==> config.mk <==
export PLATFORM = asap7
export DESIGN_NAME = bus_demux
export DESIGN_NICKNAME = d
export VERILOG_FILES = /design/src/rtl/bus_demux_pkg.sv /design/src/rtl/demux_slot.sv /design/src/rtl/bus_demux.sv
export SDC_FILE = /design/constraint.sdc
export NUM_CORES = 1
export LEC_CHECK = 0
export BUFFER_PORTS_ARGS = -buffer_cell BUFx2_ASAP7_75t_R
export CAP_MARGIN = 10
export CORE_MARGIN = 3
export CORE_UTILIZATION = 48
export CORNER = WC
export CTS_CLUSTER_DIAMETER = 30
export DETAILED_ROUTE_END_ITERATION = 16
export PLACE_DENSITY = 0.83
export SLEW_MARGIN = 5
export SYNTH_ARGS = -nofsm -noshare
export SYNTH_HDL_FRONTEND = slang
export SYNTH_SLANG_ARGS = --single-unit
==> constraint.sdc <==
# times in ps, capacitances in fF
create_clock -name clk -period 270 [get_ports clk]
set_input_delay 0 -clock clk [delete_from_list [all_inputs] [get_ports clk]]
set_output_delay 0 -clock clk [all_outputs]
set_load 2 [all_outputs]
==> src/rtl/bus_demux_pkg.sv <==
// -----------------------------------------------------------------------------
// bus_demux_pkg -- shared definitions for the bus_demux block.
//
// Holds the default data word width (`DATA_WIDTH, overridable from the build)
// and the one-entry slot state encoding used by demux_slot.
// -----------------------------------------------------------------------------
`ifndef DATA_WIDTH
`define DATA_WIDTH 8
`endif

package bus_demux_pkg;

  // Slot occupancy: EMPTY holds nothing deliverable, FULL presents a word.
  typedef enum logic {
    EMPTY = 1'b0,
    FULL  = 1'b1
  } slot_state_t;

endpackage

==> src/rtl/demux_slot.sv <==
// -----------------------------------------------------------------------------
// demux_slot -- one-entry output slot of bus_demux.
//
// Ports:
//   clk       rising-edge clock
//   reset     asynchronous active-high reset (slot EMPTY, data 0)
//   wr_en     write strobe; captures wr_data and makes the slot FULL
//   wr_data   word to capture
//   rd_ready  consumer acceptance; drains a FULL slot
//   valid     1 while the slot is FULL
//   data      held word (retains its last value while EMPTY)
//
// A write in the same cycle as a drain keeps the slot FULL with the new word,
// so a continuously fed channel runs without bubbles.
// -----------------------------------------------------------------------------
module demux_slot
  import bus_demux_pkg::*;
#(
  parameter int DATA_WIDTH = `DATA_WIDTH
) (
  input  logic                  clk,
  input  logic                  reset,
  input  logic                  wr_en,
  input  logic [DATA_WIDTH-1:0] wr_data,
  input  logic                  rd_ready,
  output logic                  valid,
  output logic [DATA_WIDTH-1:0] data
);

  slot_state_t state;
  slot_state_t state_next;
  logic        drain;

  // State register.
  // NOTE: sequential state uses non-blocking assignments so every flop samples
  // the pre-edge values of its neighbours.
  always_ff @(posedge clk or posedge reset) begin
    if (reset) begin
      state <= EMPTY;
    end else begin
      state <= state_next;
    end
  end

  // NOTE: this is a single register, not a memory array; it is reset because
  // the held word must read as 0 while reset is asserted.
  always_ff @(posedge clk or posedge reset) begin
    if (reset) begin
      data <= '0;
    end else if (wr_en) begin
      data <= wr_data;
    end
  end

  // Next-state logic: a write always wins, a drain alone empties the slot.
  // NOTE: every signal gets its default first so no path leaves it unassigned
  // and no latch is inferred.
  always_comb begin
    drain      = (state == FULL) && rd_ready;
    state_next = state;
    if (wr_en) begin
      state_next = FULL;
    end else if (drain) begin
      state_next = EMPTY;
    end
  end

  // Output logic.
  always_comb begin
    valid = (state == FULL);
  end

endmodule

==> src/rtl/bus_demux.sv <==
// -----------------------------------------------------------------------------
// bus_demux -- routes one valid/ready source stream to SIZE one-entry
// destination slots selected by in_sel.
//
// Parameters:
//   DATA_WIDTH  width of one data word (default `DATA_WIDTH)
//   SIZE        number of channels; must be a power of two and >= 2
//
// Ports:
//   clk        rising-edge clock
//   reset      asynchronous active-high reset; empties every slot
//   in_data    source word
//   in_sel     destination channel index
//   in_valid   source word valid
//   in_bcast   (BUS_DEMUX_BROADCAST_EN only) write the word to all slots
//   in_ready   the word is accepted this cycle
//   data_out   flattened channel data, channel N at [N*DATA_WIDTH +: DATA_WIDTH]
//   out_valid  per-channel FULL flags
//   out_ready  per-channel consumer acceptance
//
// Build option: define BUS_DEMUX_BROADCAST_EN to add the in_bcast input.
// in_ready depends only on the selected channel (or on all channels while
// broadcasting), so a stalled channel never blocks traffic to the others.
// -----------------------------------------------------------------------------
module bus_demux
  import bus_demux_pkg::*;
#(
  parameter  int DATA_WIDTH = `DATA_WIDTH,
  parameter  int SIZE       = 4,
  localparam int SEL_WIDTH  = $clog2(SIZE)
) (
  input  logic                       clk,
  input  logic                       reset,
  input  logic [DATA_WIDTH-1:0]      in_data,
  input  logic [SEL_WIDTH-1:0]       in_sel,
  input  logic                       in_valid,
`ifdef BUS_DEMUX_BROADCAST_EN
  input  logic                       in_bcast,
`endif
  output logic                       in_ready,
  output logic [SIZE*DATA_WIDTH-1:0] data_out,
  output logic [SIZE-1:0]            out_valid,
  input  logic [SIZE-1:0]            out_ready
);

  logic [SIZE-1:0] wr_sel;     // one-hot decode of in_sel
  logic [SIZE-1:0] wr_target;  // slots the current word would be written to
  logic [SIZE-1:0] wr_en;
  logic            accept;

  always_comb begin
    wr_sel         = '0;
    wr_sel[in_sel] = 1'b1;
  end

`ifdef BUS_DEMUX_BROADCAST_EN
  // A broadcast needs room in every slot; a slot draining this cycle counts
  // as room because its write and drain happen on the same edge.
  always_comb begin
    if (in_bcast) begin
      in_ready  = &(~out_valid | out_ready);
      wr_target = '1;
    end else begin
      in_ready  = ~out_valid[in_sel] | out_ready[in_sel];
      wr_target = wr_sel;
    end
  end
`else
  always_comb begin
    in_ready  = ~out_valid[in_sel] | out_ready[in_sel];
    wr_target = wr_sel;
  end
`endif

  assign accept = in_valid & in_ready;
  assign wr_en  = {SIZE{accept}} & wr_target;

  for (genvar n = 0; n < SIZE; n++) begin : g_slot
    demux_slot #(
      .DATA_WIDTH (DATA_WIDTH)
    ) u_slot (
      .clk      (clk),
      .reset    (reset),
      .wr_en    (wr_en[n]),
      .wr_data  (in_data),
      .rd_ready (out_ready[n]),
      .valid    (out_valid[n]),
      .data     (data_out[n*DATA_WIDTH +: DATA_WIDTH])
    );
  end

endmodule

==> impl_metrics.ini, run 1 <==
[power_and_ir_drop]
vdd_drop_max_uv = 2110
powerDensity_mw_per_mm2 = 9450
leakagePower_uw = 0.348
finalPower_uw = 345

[min_path]
hp-class = input port to async pin

[sta]
fin_crit_ps = 360
worst_pin_slew_ps = 240
slew_headroom_pct = 25.1
hold_violations = 0
fin_crit_sh_pct = 133
layout_setup_ws_ps = -89.7
fin_skew_ps = 6.97
slew_viol_final = 0
fmax_mhz = 2780
holdWs_ps = 2.30
rsz0062_at_grt = true
finalSetupViolCount = 40

[placed_design]
io_buffer_count = 53
dpl_worst_slack_ps = -36.6
place_inst = 322
place_area_um2 = 32.8
hpwl_um = 521
place_congestion = 0.495

[global_routing]
grt.total_usage_pct = 4.85
grt_pass1_wl_um = 1100
first_global_vias = 2058
gr-total-overflow = 0
grt_max_degree = 37

[clocking]
clkSinkCount = 36
clockBufferDepth = 2
cts_made_buffers = 5
path_clk_slew_ps = 49
cts_tree = built
clkLatencyLatePin_ps = 77
cts-root-buf = BUFx2
cts-htree-levels = 2

[yosys]
synth_top_area_share_pct = 52.0
avgSynthCellArea_um2 = 0.143
synthFlopType = DFFASRHQNx1
ys_warn_count = 1
synth_area_um2 = 26.3
ys_top_cells_by_count = INVx1, DFFASRHQNx1, OA21x2, AO21x1, BUFx2
async_flop_share_pct = 100
netlist_instances = 184
yosysMostFrequentCell = INVx1
synth_top_area_cell = DFFASRHQNx1
synth_area_leaders = DFFASRHQNx1, OA21x2, INVx1, AO21x1, OR5x2
synth-seq-cells = 36
synth_cell_types = 23
ys_seq_area_share_pct = 52.0

[worst_setup_path]
crit_arrival_ps = 360
cpMaxStageDelayCell = DFFASRHQNx1
end_kind = output port
r2r-start = g_slot[3].u_slot.valid
worstPathCellList = OR3x1, OA211x2, AO21x1, BUFx3
max_stage_delay_ps = 104
reg2reg_depth = 4
reg2reg_to = g_slot[3].u_slot.data[7]
rrSetupSlack_ps = -42
criticalPathCategory = flip-flop to output port
startpoint_type = flip-flop
crit_fanout = 2
worst-path-buf-inv = 1
cp_top_family = flip-flops
crit_required_ps = 270

[layout]
layout.nets = 328
drive_gt1_share_pct = 50.5
design_area_um2 = 36.5
antenna_cells = 0
syn2layout_area_growth_pct = 39.1
fin_cells = 363

[route]
wl_um = 713
vias = 2199
drtIter0Drc = 56
ant_nets = 0
wl_per_cell_um = 1.96
vias_per_cell = 6.06
drc_errors = 0
first_pass_iters = 2

[die]
start_util_pct = 50.9
io_pins = 54
core_um2 = 51.6
die_h_um = 13.4
dieArea_um2 = 179
die_width_um = 13.4
rows = 26

[run]
maxCapViolCount = 0

[outcome]
outcome = finished with violations
violations = setup timing
[what timing repair did]
item | in CTS | in global routing
endpoints found under the setup margin | 39 | 41
setup buffers | 3 | 4
hold endpoints to repair | 57 | 0
hold buffers | 27 | 0
gates resized for setup | 14 | 12
pin swaps | 13 | 8
gates cloned | 2 | 0
[worst reg2reg max path, delay by kind of cell, from the launching register on]
family                 cells  stage delay [ps]
DFF                        1              106
AOI/OAI and AO/OA          2              103
and+or+nand+nor            1               39
buffers and inverters      1               37
[placed cells by master, fill, tap and decap left out, drive strengths merged]
cell       synthesis  layout
BUF               15     106
INV               48      48
DFFASRHQN         36      36
TIEHI              1      36
OA21              25      25
AO21              18      18
AND5               8       8
AOI21              8       8
OR5                8       8
OR2                4       4
NAND2              4       4
OA211              3       3
AND4               1       2
NOR2               2       2
OR4                1       1
OAI21              1       1
OR3                1       1
[logic make-up after synthesis]
kind of cell    share of synthesized area (%)
simple gates                             12.7
flops                                    52.0
compound gates                           21.0
other cells                             0.167
buf+inv                                  14.2
[layer usage]
metal | track usage [%] | vias to the layer above | wire length, µm
M4 | 3.49 | 39 | 121
M6 | 0 | 0 | 0
M3 | 9.02 | 161 | 332
M2 | 9.34 | 1179 | 218
M7 | 0 | - | 0
M5 | 1.97 | 2 | 41
M1 | - | 818 | -
[how the worst max path moves through the flow]
stage,start,to,slack (ps),cells past startpoint
6_report,g_slot[0].u_slot.valid,in_ready,-90,4
4_1_cts,g_slot[0].u_slot.valid,in_ready,-83,4
2_1_floorplan,g_slot[3].u_slot.valid,g_slot[3].u_slot.data[0],-26,4
5_1_grt,g_slot[3].u_slot.valid,in_ready,-100,5
3_5_place_dp,g_slot[0].u_slot.valid,g_slot[0].u_slot.data[1],-37,3
3_3_place_gp,g_slot[0].u_slot.valid,g_slot[0].u_slot.data[4],-25,3
[through the flow]
step	setup TNS, ps	utilization (%)
global placement	-257	63.7
global route	-1460	70.8
floorplan	-341	-
finish	-1185	70.8
CTS	-717	70.2
detailed placement	-435	63.7
[sequential cells by signal (all words and copies together) (netlist names)]
name and count:
g_slot.u_slot.data 32, g_slot.u_slot.valid 4
[layout make-up]
type	instances	area, µm²
Tie cell	36	1.57
Inverter	48	2.26
Tap cell	52	1.52
Timing Repair Buffer	99	7.84
Clock buffer	7	0.642
Multi-Input combinational cell	85	9.04
Sequential cell	36	13.6
Fill cell	283	15.0
[where the power goes]
| part | internal [µW] | leakage (µW) | switching, µW |
|---|---|---|---|
| sequential | 140 | 0.0938 | 9.02 |
| combinational | 64.4 | 0.244 | 63.6 |
| clock | 29.7 | 0.00990 | 38.2 |
| total | 234 | 0.348 | 111 |
No activity file was read; power rests on OpenSTA's default activity.
==> run 2: changes to the inputs <==
==> constraint.sdc (replaced) <==
# times in ps, capacitances in fF
create_clock -name clk -period 270 [get_ports clk]
set_input_delay 27 -clock clk [delete_from_list [all_inputs] [get_ports clk]]
set_output_delay 27 -clock clk [all_outputs]
set_load 2 [all_outputs]
==> run 2 against run 1 <==
Net effect: the flow finishes with violations (hold timing, setup timing); first-iteration DRC count is 38% higher; core utilization is 1.2 points higher; clock skew hardly changed; sequential share of layout area is 0.60 points lower.
==> impl_metrics.ini, run 2 (synthesized netlist as in run 1, its figures left out) <==
[power_and_ir_drop]
vdd_drop_max_uv = 2680
powerDensity_mw_per_mm2 = 10200
leakagePower_uw = 0.361
finalPower_uw = 378

[sta]
slew_viol_final = 0
fin_crit_sh_pct = 139
layout_setup_ws_ps = -105
rsz0062_at_grt = true
worst_pin_slew_ps = 234
finalSetupViolCount = 40
fin_skew_ps = 6.98
fmax_mhz = 2670
fin_crit_ps = 375
holdWs_ps = -0.247
slew_headroom_pct = 26.7
hold_violations = 1

[global_routing]
grt_pass1_wl_um = 1030
first_global_vias = 1915
grt_max_degree = 37
grt.total_usage_pct = 4.54
gr-total-overflow = 0

[die]
dieArea_um2 = 179
start_util_pct = 50.9
io_pins = 54
rows = 26
die_width_um = 13.4
core_um2 = 51.6
die_h_um = 13.4

[worst_setup_path]
crit_arrival_ps = 348
reg2reg_depth = 5
worst-path-buf-inv = 1
cp_top_family = flip-flops
crit_required_ps = 243
crit_fanout = 2
r2r-start = g_slot[0].u_slot.valid
reg2reg_to = g_slot[0].u_slot.data[0]
end_kind = output port
rrSetupSlack_ps = -63
criticalPathCategory = flip-flop to output port
worstPathCellList = OR3x1, OA211x2, AO21x1, BUFx3
max_stage_delay_ps = 102
cpMaxStageDelayCell = DFFASRHQNx1
startpoint_type = flip-flop

[placed_design]
place_congestion = 0.493
hpwl_um = 526
io_buffer_count = 53

[layout]
largest_register_ffs = 32
drive_gt1_share_pct = 51.1
layout_commonest_cell = BUFx2
syn2layout_area_growth_pct = 41.4
fillers = 266
mostFrequentLayoutCells = BUFx2, INVx1, DFFASRHQNx1, TIEHIx1, OA21x2
final_util_pct = 72.0
regMostFlops = g_slot.u_slot.data
layout.nets = 331
antenna_cells = 0

[route]
wl_um = 683
drtIter0Drc = 77
drc_errors = 0
vias_per_cell = 5.88
first_pass_iters = 2
drt-m2-wl_um = 203
dr_wl_m4_um = 115
wl_m3_um = 331
ant_nets = 0
vias = 2158
wl_per_cell_um = 1.86

[clocking]
clockBufferDepth = 2
clkSinkCount = 36
cts_made_buffers = 5
path_clk_slew_ps = 51
cts_tree = built
cts-htree-levels = 2
clkLatencyLatePin_ps = 76
cts-root-buf = BUFx2

[min_path]
hp-class = input port to async pin

[run]
maxCapViolCount = 0

[outcome]
outcome = finished with violations
violations = hold timing, setup timing
==> run 2: through the flow <==
stage / area, µm² / setup WS (ps) / hold slack (ps) / TNS [ps] / std cells
2_1_floorplan: 27.8 / -26.2 / 19.5 / -336 / 219
3_3_place_gp: 33.2 / -28.4 / 46.9 / -320 / 326
3_5_place_dp: 33.2 / -32.2 / 47.8 / -467 / 326
4_1_cts: 35.3 / -105 / 1.07 / -1066 / 347
5_1_grt: 37.1 / -115 / 2.53 / -1701 / 367
6_report: 37.1 / -105 / -0.247 / -1326 / 367
==> run 2: layout make-up <==
type                            instances  area (µm²)  area share (%)
Sequential cell                        36        13.6            36.8
Multi-Input combinational cell         84        8.92            24.0
Timing Repair Buffer                  103        8.27            22.3
Inverter                               48        2.25            6.05
Tie cell                               36        1.57            4.24
Tap cell                               52        1.52            4.08
Clock buffer                            8       0.948            2.55
==> run 2: power breakdown <==
group,switching [µW],total [µW],internal [µW]
sequential,8.22,148,140
combinational,67.1,142,74.2
clock,39.6,88.4,48.7
total,115,378,263
==> run 2: worst max path at each step <==
| stage | start | to | slack [ps] | cells past startpoint |
|---|---|---|---|---|
| finish | g_slot[0].u_slot.valid | in_ready | -105 | 4 |
| global route | g_slot[0].u_slot.valid | in_ready | -115 | 4 |
| CTS | g_slot[0].u_slot.valid | in_ready | -105 | 4 |
| detailed placement | g_slot[0].u_slot.valid | in_ready | -32 | 4 |
| global placement | g_slot[0].u_slot.valid | in_ready | -28 | 4 |
| floorplan | g_slot[3].u_slot.valid | g_slot[3].u_slot.data[0] | -26 | 4 |
==> run 2: routing by layer <==
metal	vias up	global-route usage, %	share of wire, %
M7	-	0	0
M6	0	0	0
M5	0	1.61	5.0
M4	39	3.29	17
M3	173	8.68	48
M2	1124	8.67	30
M1	822	-	-
==> run 2: timing repair <==
item	4_1_cts	5_1_grt
setup endpoints to repair	41	65
hold buffers	10	1
pin swaps	6	10
gates resized for setup	10	17
setup buffers	3	20
hold endpoints to repair	17	1
==> run 2: worst reg2reg max path, delay by kind of cell, from the launching register on <==
family	cells	stage delay, ps
AOI/OAI and AO/OA	1	44
and+or+nand+nor	2	99
buffers and inverters	2	65
DFF	1	96
==> run 3: changes to the inputs <==
--- a/config.mk
+++ b/config.mk
@@ -8,11 +8,12 @@
 export BUFFER_PORTS_ARGS = -buffer_cell BUFx2_ASAP7_75t_R
 export CAP_MARGIN = 10
 export CORE_MARGIN = 3
-export CORE_UTILIZATION = 48
+export CORE_UTILIZATION = 50
 export CORNER = WC
+export CTS_BUF_LIST = BUFx8_ASAP7_75t_R
 export CTS_CLUSTER_DIAMETER = 30
 export DETAILED_ROUTE_END_ITERATION = 16
-export PLACE_DENSITY = 0.83
+export PLACE_DENSITY = 0.86
 export SLEW_MARGIN = 5
 export SYNTH_ARGS = -nofsm -noshare
 export SYNTH_HDL_FRONTEND = slang
==> run 3 against run 2 <==
Net effect: the flow finishes with violations (setup timing); sequential share of layout area is 1.7 points higher; maximum frequency is 4.9% higher; register-to-register slack better by 4 ps; die area is 2.2% lower; via count is 2.2% lower; routed wire length is 0.44% higher; core utilization is 1.2 points higher; final area is 4.4% lower; worst hold slack better by 3.6 ps; critical path depth stayed put; largest power group unchanged.
==> impl_metrics.ini, run 3 (synthesized netlist as in run 1, its figures left out) <==
[clocking]
cts-root-buf = BUFx8
path_clk_slew_ps = 21
clkLatencyLatePin_ps = 67
cts_made_buffers = 5
clkSinkCount = 36
cts_tree = built
clockBufferDepth = 2
cts-htree-levels = 2

[die]
dieArea_um2 = 175
start_util_pct = 54.2
rows = 25
die_h_um = 13.2
core_um2 = 48.5
die_width_um = 13.2
io_pins = 54

[sta]
fin_crit_sh_pct = 132
fin_skew_ps = 3.11
slew_headroom_pct = 68.2
slew_viol_final = 0
fmax_mhz = 2800
worst_pin_slew_ps = 102
hold_violations = 0
fin_crit_ps = 357
rsz0062_at_grt = true
layout_setup_ws_ps = -87.0
finalSetupViolCount = 38

[layout]
mostFrequentLayoutCells = BUFx2, INVx1, DFFASRHQNx1, TIEHIx1, OA21x2
regMostFlops = g_slot.u_slot.data
final_util_pct = 73.2
syn2layout_area_growth_pct = 35.2
multiInputGateArea_um2 = 9.07
fillers = 238
layout_commonest_cell = BUFx2
drive_gt1_share_pct = 46.6
largest_register_ffs = 32
layout.nets = 308
seqCellArea_um2 = 13.6
antenna_cells = 0

[outcome]
violations = setup timing
outcome = finished with violations

[worst_setup_path]
startpoint_type = flip-flop
criticalPathCategory = flip-flop to output port
reg2reg_depth = 5
crit_arrival_ps = 330
end_kind = output port
crit_required_ps = 243
crit_fanout = 2
rrSetupSlack_ps = -58
reg2reg_to = g_slot[0].u_slot.data[7]
r2r-start = g_slot[0].u_slot.valid

[route]
wl_per_cell_um = 2.01
vias = 2111
drtIter0Drc = 68
ant_nets = 0
wl_um = 686
first_pass_iters = 3
drc_errors = 0
vias_per_cell = 6.17

[run]
maxCapViolCount = 0

[power_and_ir_drop]
vdd_drop_max_uv = 2630
powerDensity_mw_per_mm2 = 10500
leakagePower_uw = 0.338

[placed_design]
place_congestion = 0.514
hpwl_um = 544
dpl_worst_slack_ps = -31.0
io_buffer_count = 53

[min_path]
hp-class = input port to flip-flop
hold_path.startpoint = in_data[0]
hold_end = g_slot[3].u_slot.data[0]
hold_path_depth = 2

[global_routing]
grt_max_degree = 22
grt.total_usage_pct = 4.58
grt_pass1_wl_um = 1020
first_global_vias = 1913
gr-total-overflow = 0
run 3: changes by cell type in the layout (fill, tap and decap cells not counted):
cell | previous run | this run
INVx3 | 1 | 0
INVx1 | 43 | 45
BUFx3 | 17 | 8
INVx2 | 3 | 4
BUFx2 | 84 | 64
BUFx10 | 2 | 0
NAND2x2 | 3 | 4
BUFx8 | 1 | 6
run 3: repair_timing:
item,CTS,global route
setup buffers,1,3
pin swaps,1,4
hold buffers,3,0
endpoints found under the setup margin,39,40
gates resized for setup,2,13
endpoints found under the hold margin,16,0
gates cloned,0,2
run 3: final cells by class:
type	count	area share [%]
sequential	36	38.4
multi-input combinational	85	25.5
timing repair buffer	79	18.0
inverter	48	6.28
tie	36	4.44
tap	50	4.11
clock buffer	6	2.96
clock inverter	2	0.246
run 3: per-layer routing:
metal	GRT usage (%)	wire length, µm	vias up
M1	-	-	777
M2	7.90	191	1127
M3	9.30	344	164
M4	3.07	103	43
M5	2.13	46	0
M6	0	0	0
M7	0	0	-
run 3: how the worst max path moves through the flow:
stage / startpoint / to / slack (ps) / depth (start not counted)
after CTS: g_slot[0].u_slot.valid / in_ready / -85 / 4
after global routing: g_slot[0].u_slot.valid / in_ready / -93 / 4
final: g_slot[0].u_slot.valid / in_ready / -87 / 4
after global placement: g_slot[0].u_slot.valid / in_ready / -29 / 4
after floorplan: g_slot[3].u_slot.valid / g_slot[3].u_slot.data[0] / -26 / 4
after detailed placement: g_slot[0].u_slot.valid / g_slot[0].u_slot.data[7] / -31 / 3
run 3: critical path, cell delays in order (launching register included):
cell and delay [ps]:
DFFASRHQNx1 96, OR3x1 48, OA211x2 53, AO21x1 35, BUFx3 31
run 3: power breakdown:
group	switching [µW]	internal [µW]
clock	39.5	59.9
sequential	9.25	141
combinational	63.4	61.0
total	112	262
run 3: per-stage QoR:
| stage | hold slack (ps) | instances | total power (µW) | TNS [ps] | area [µm²] |
|---|---|---|---|---|---|
| floorplan | 19.5 | 219 | 231 | -336 | 27.8 |
| global placement | 47.6 | 326 | 272 | -355 | 33.4 |
| detailed placement | 49.1 | 326 | 275 | -400 | 33.4 |
| CTS | 2.59 | 338 | 374 | -566 | 34.8 |
| global route | 1.34 | 342 | 388 | -1242 | 35.5 |
| finish | 3.35 | 342 | 374 | -1022 | 35.5 |
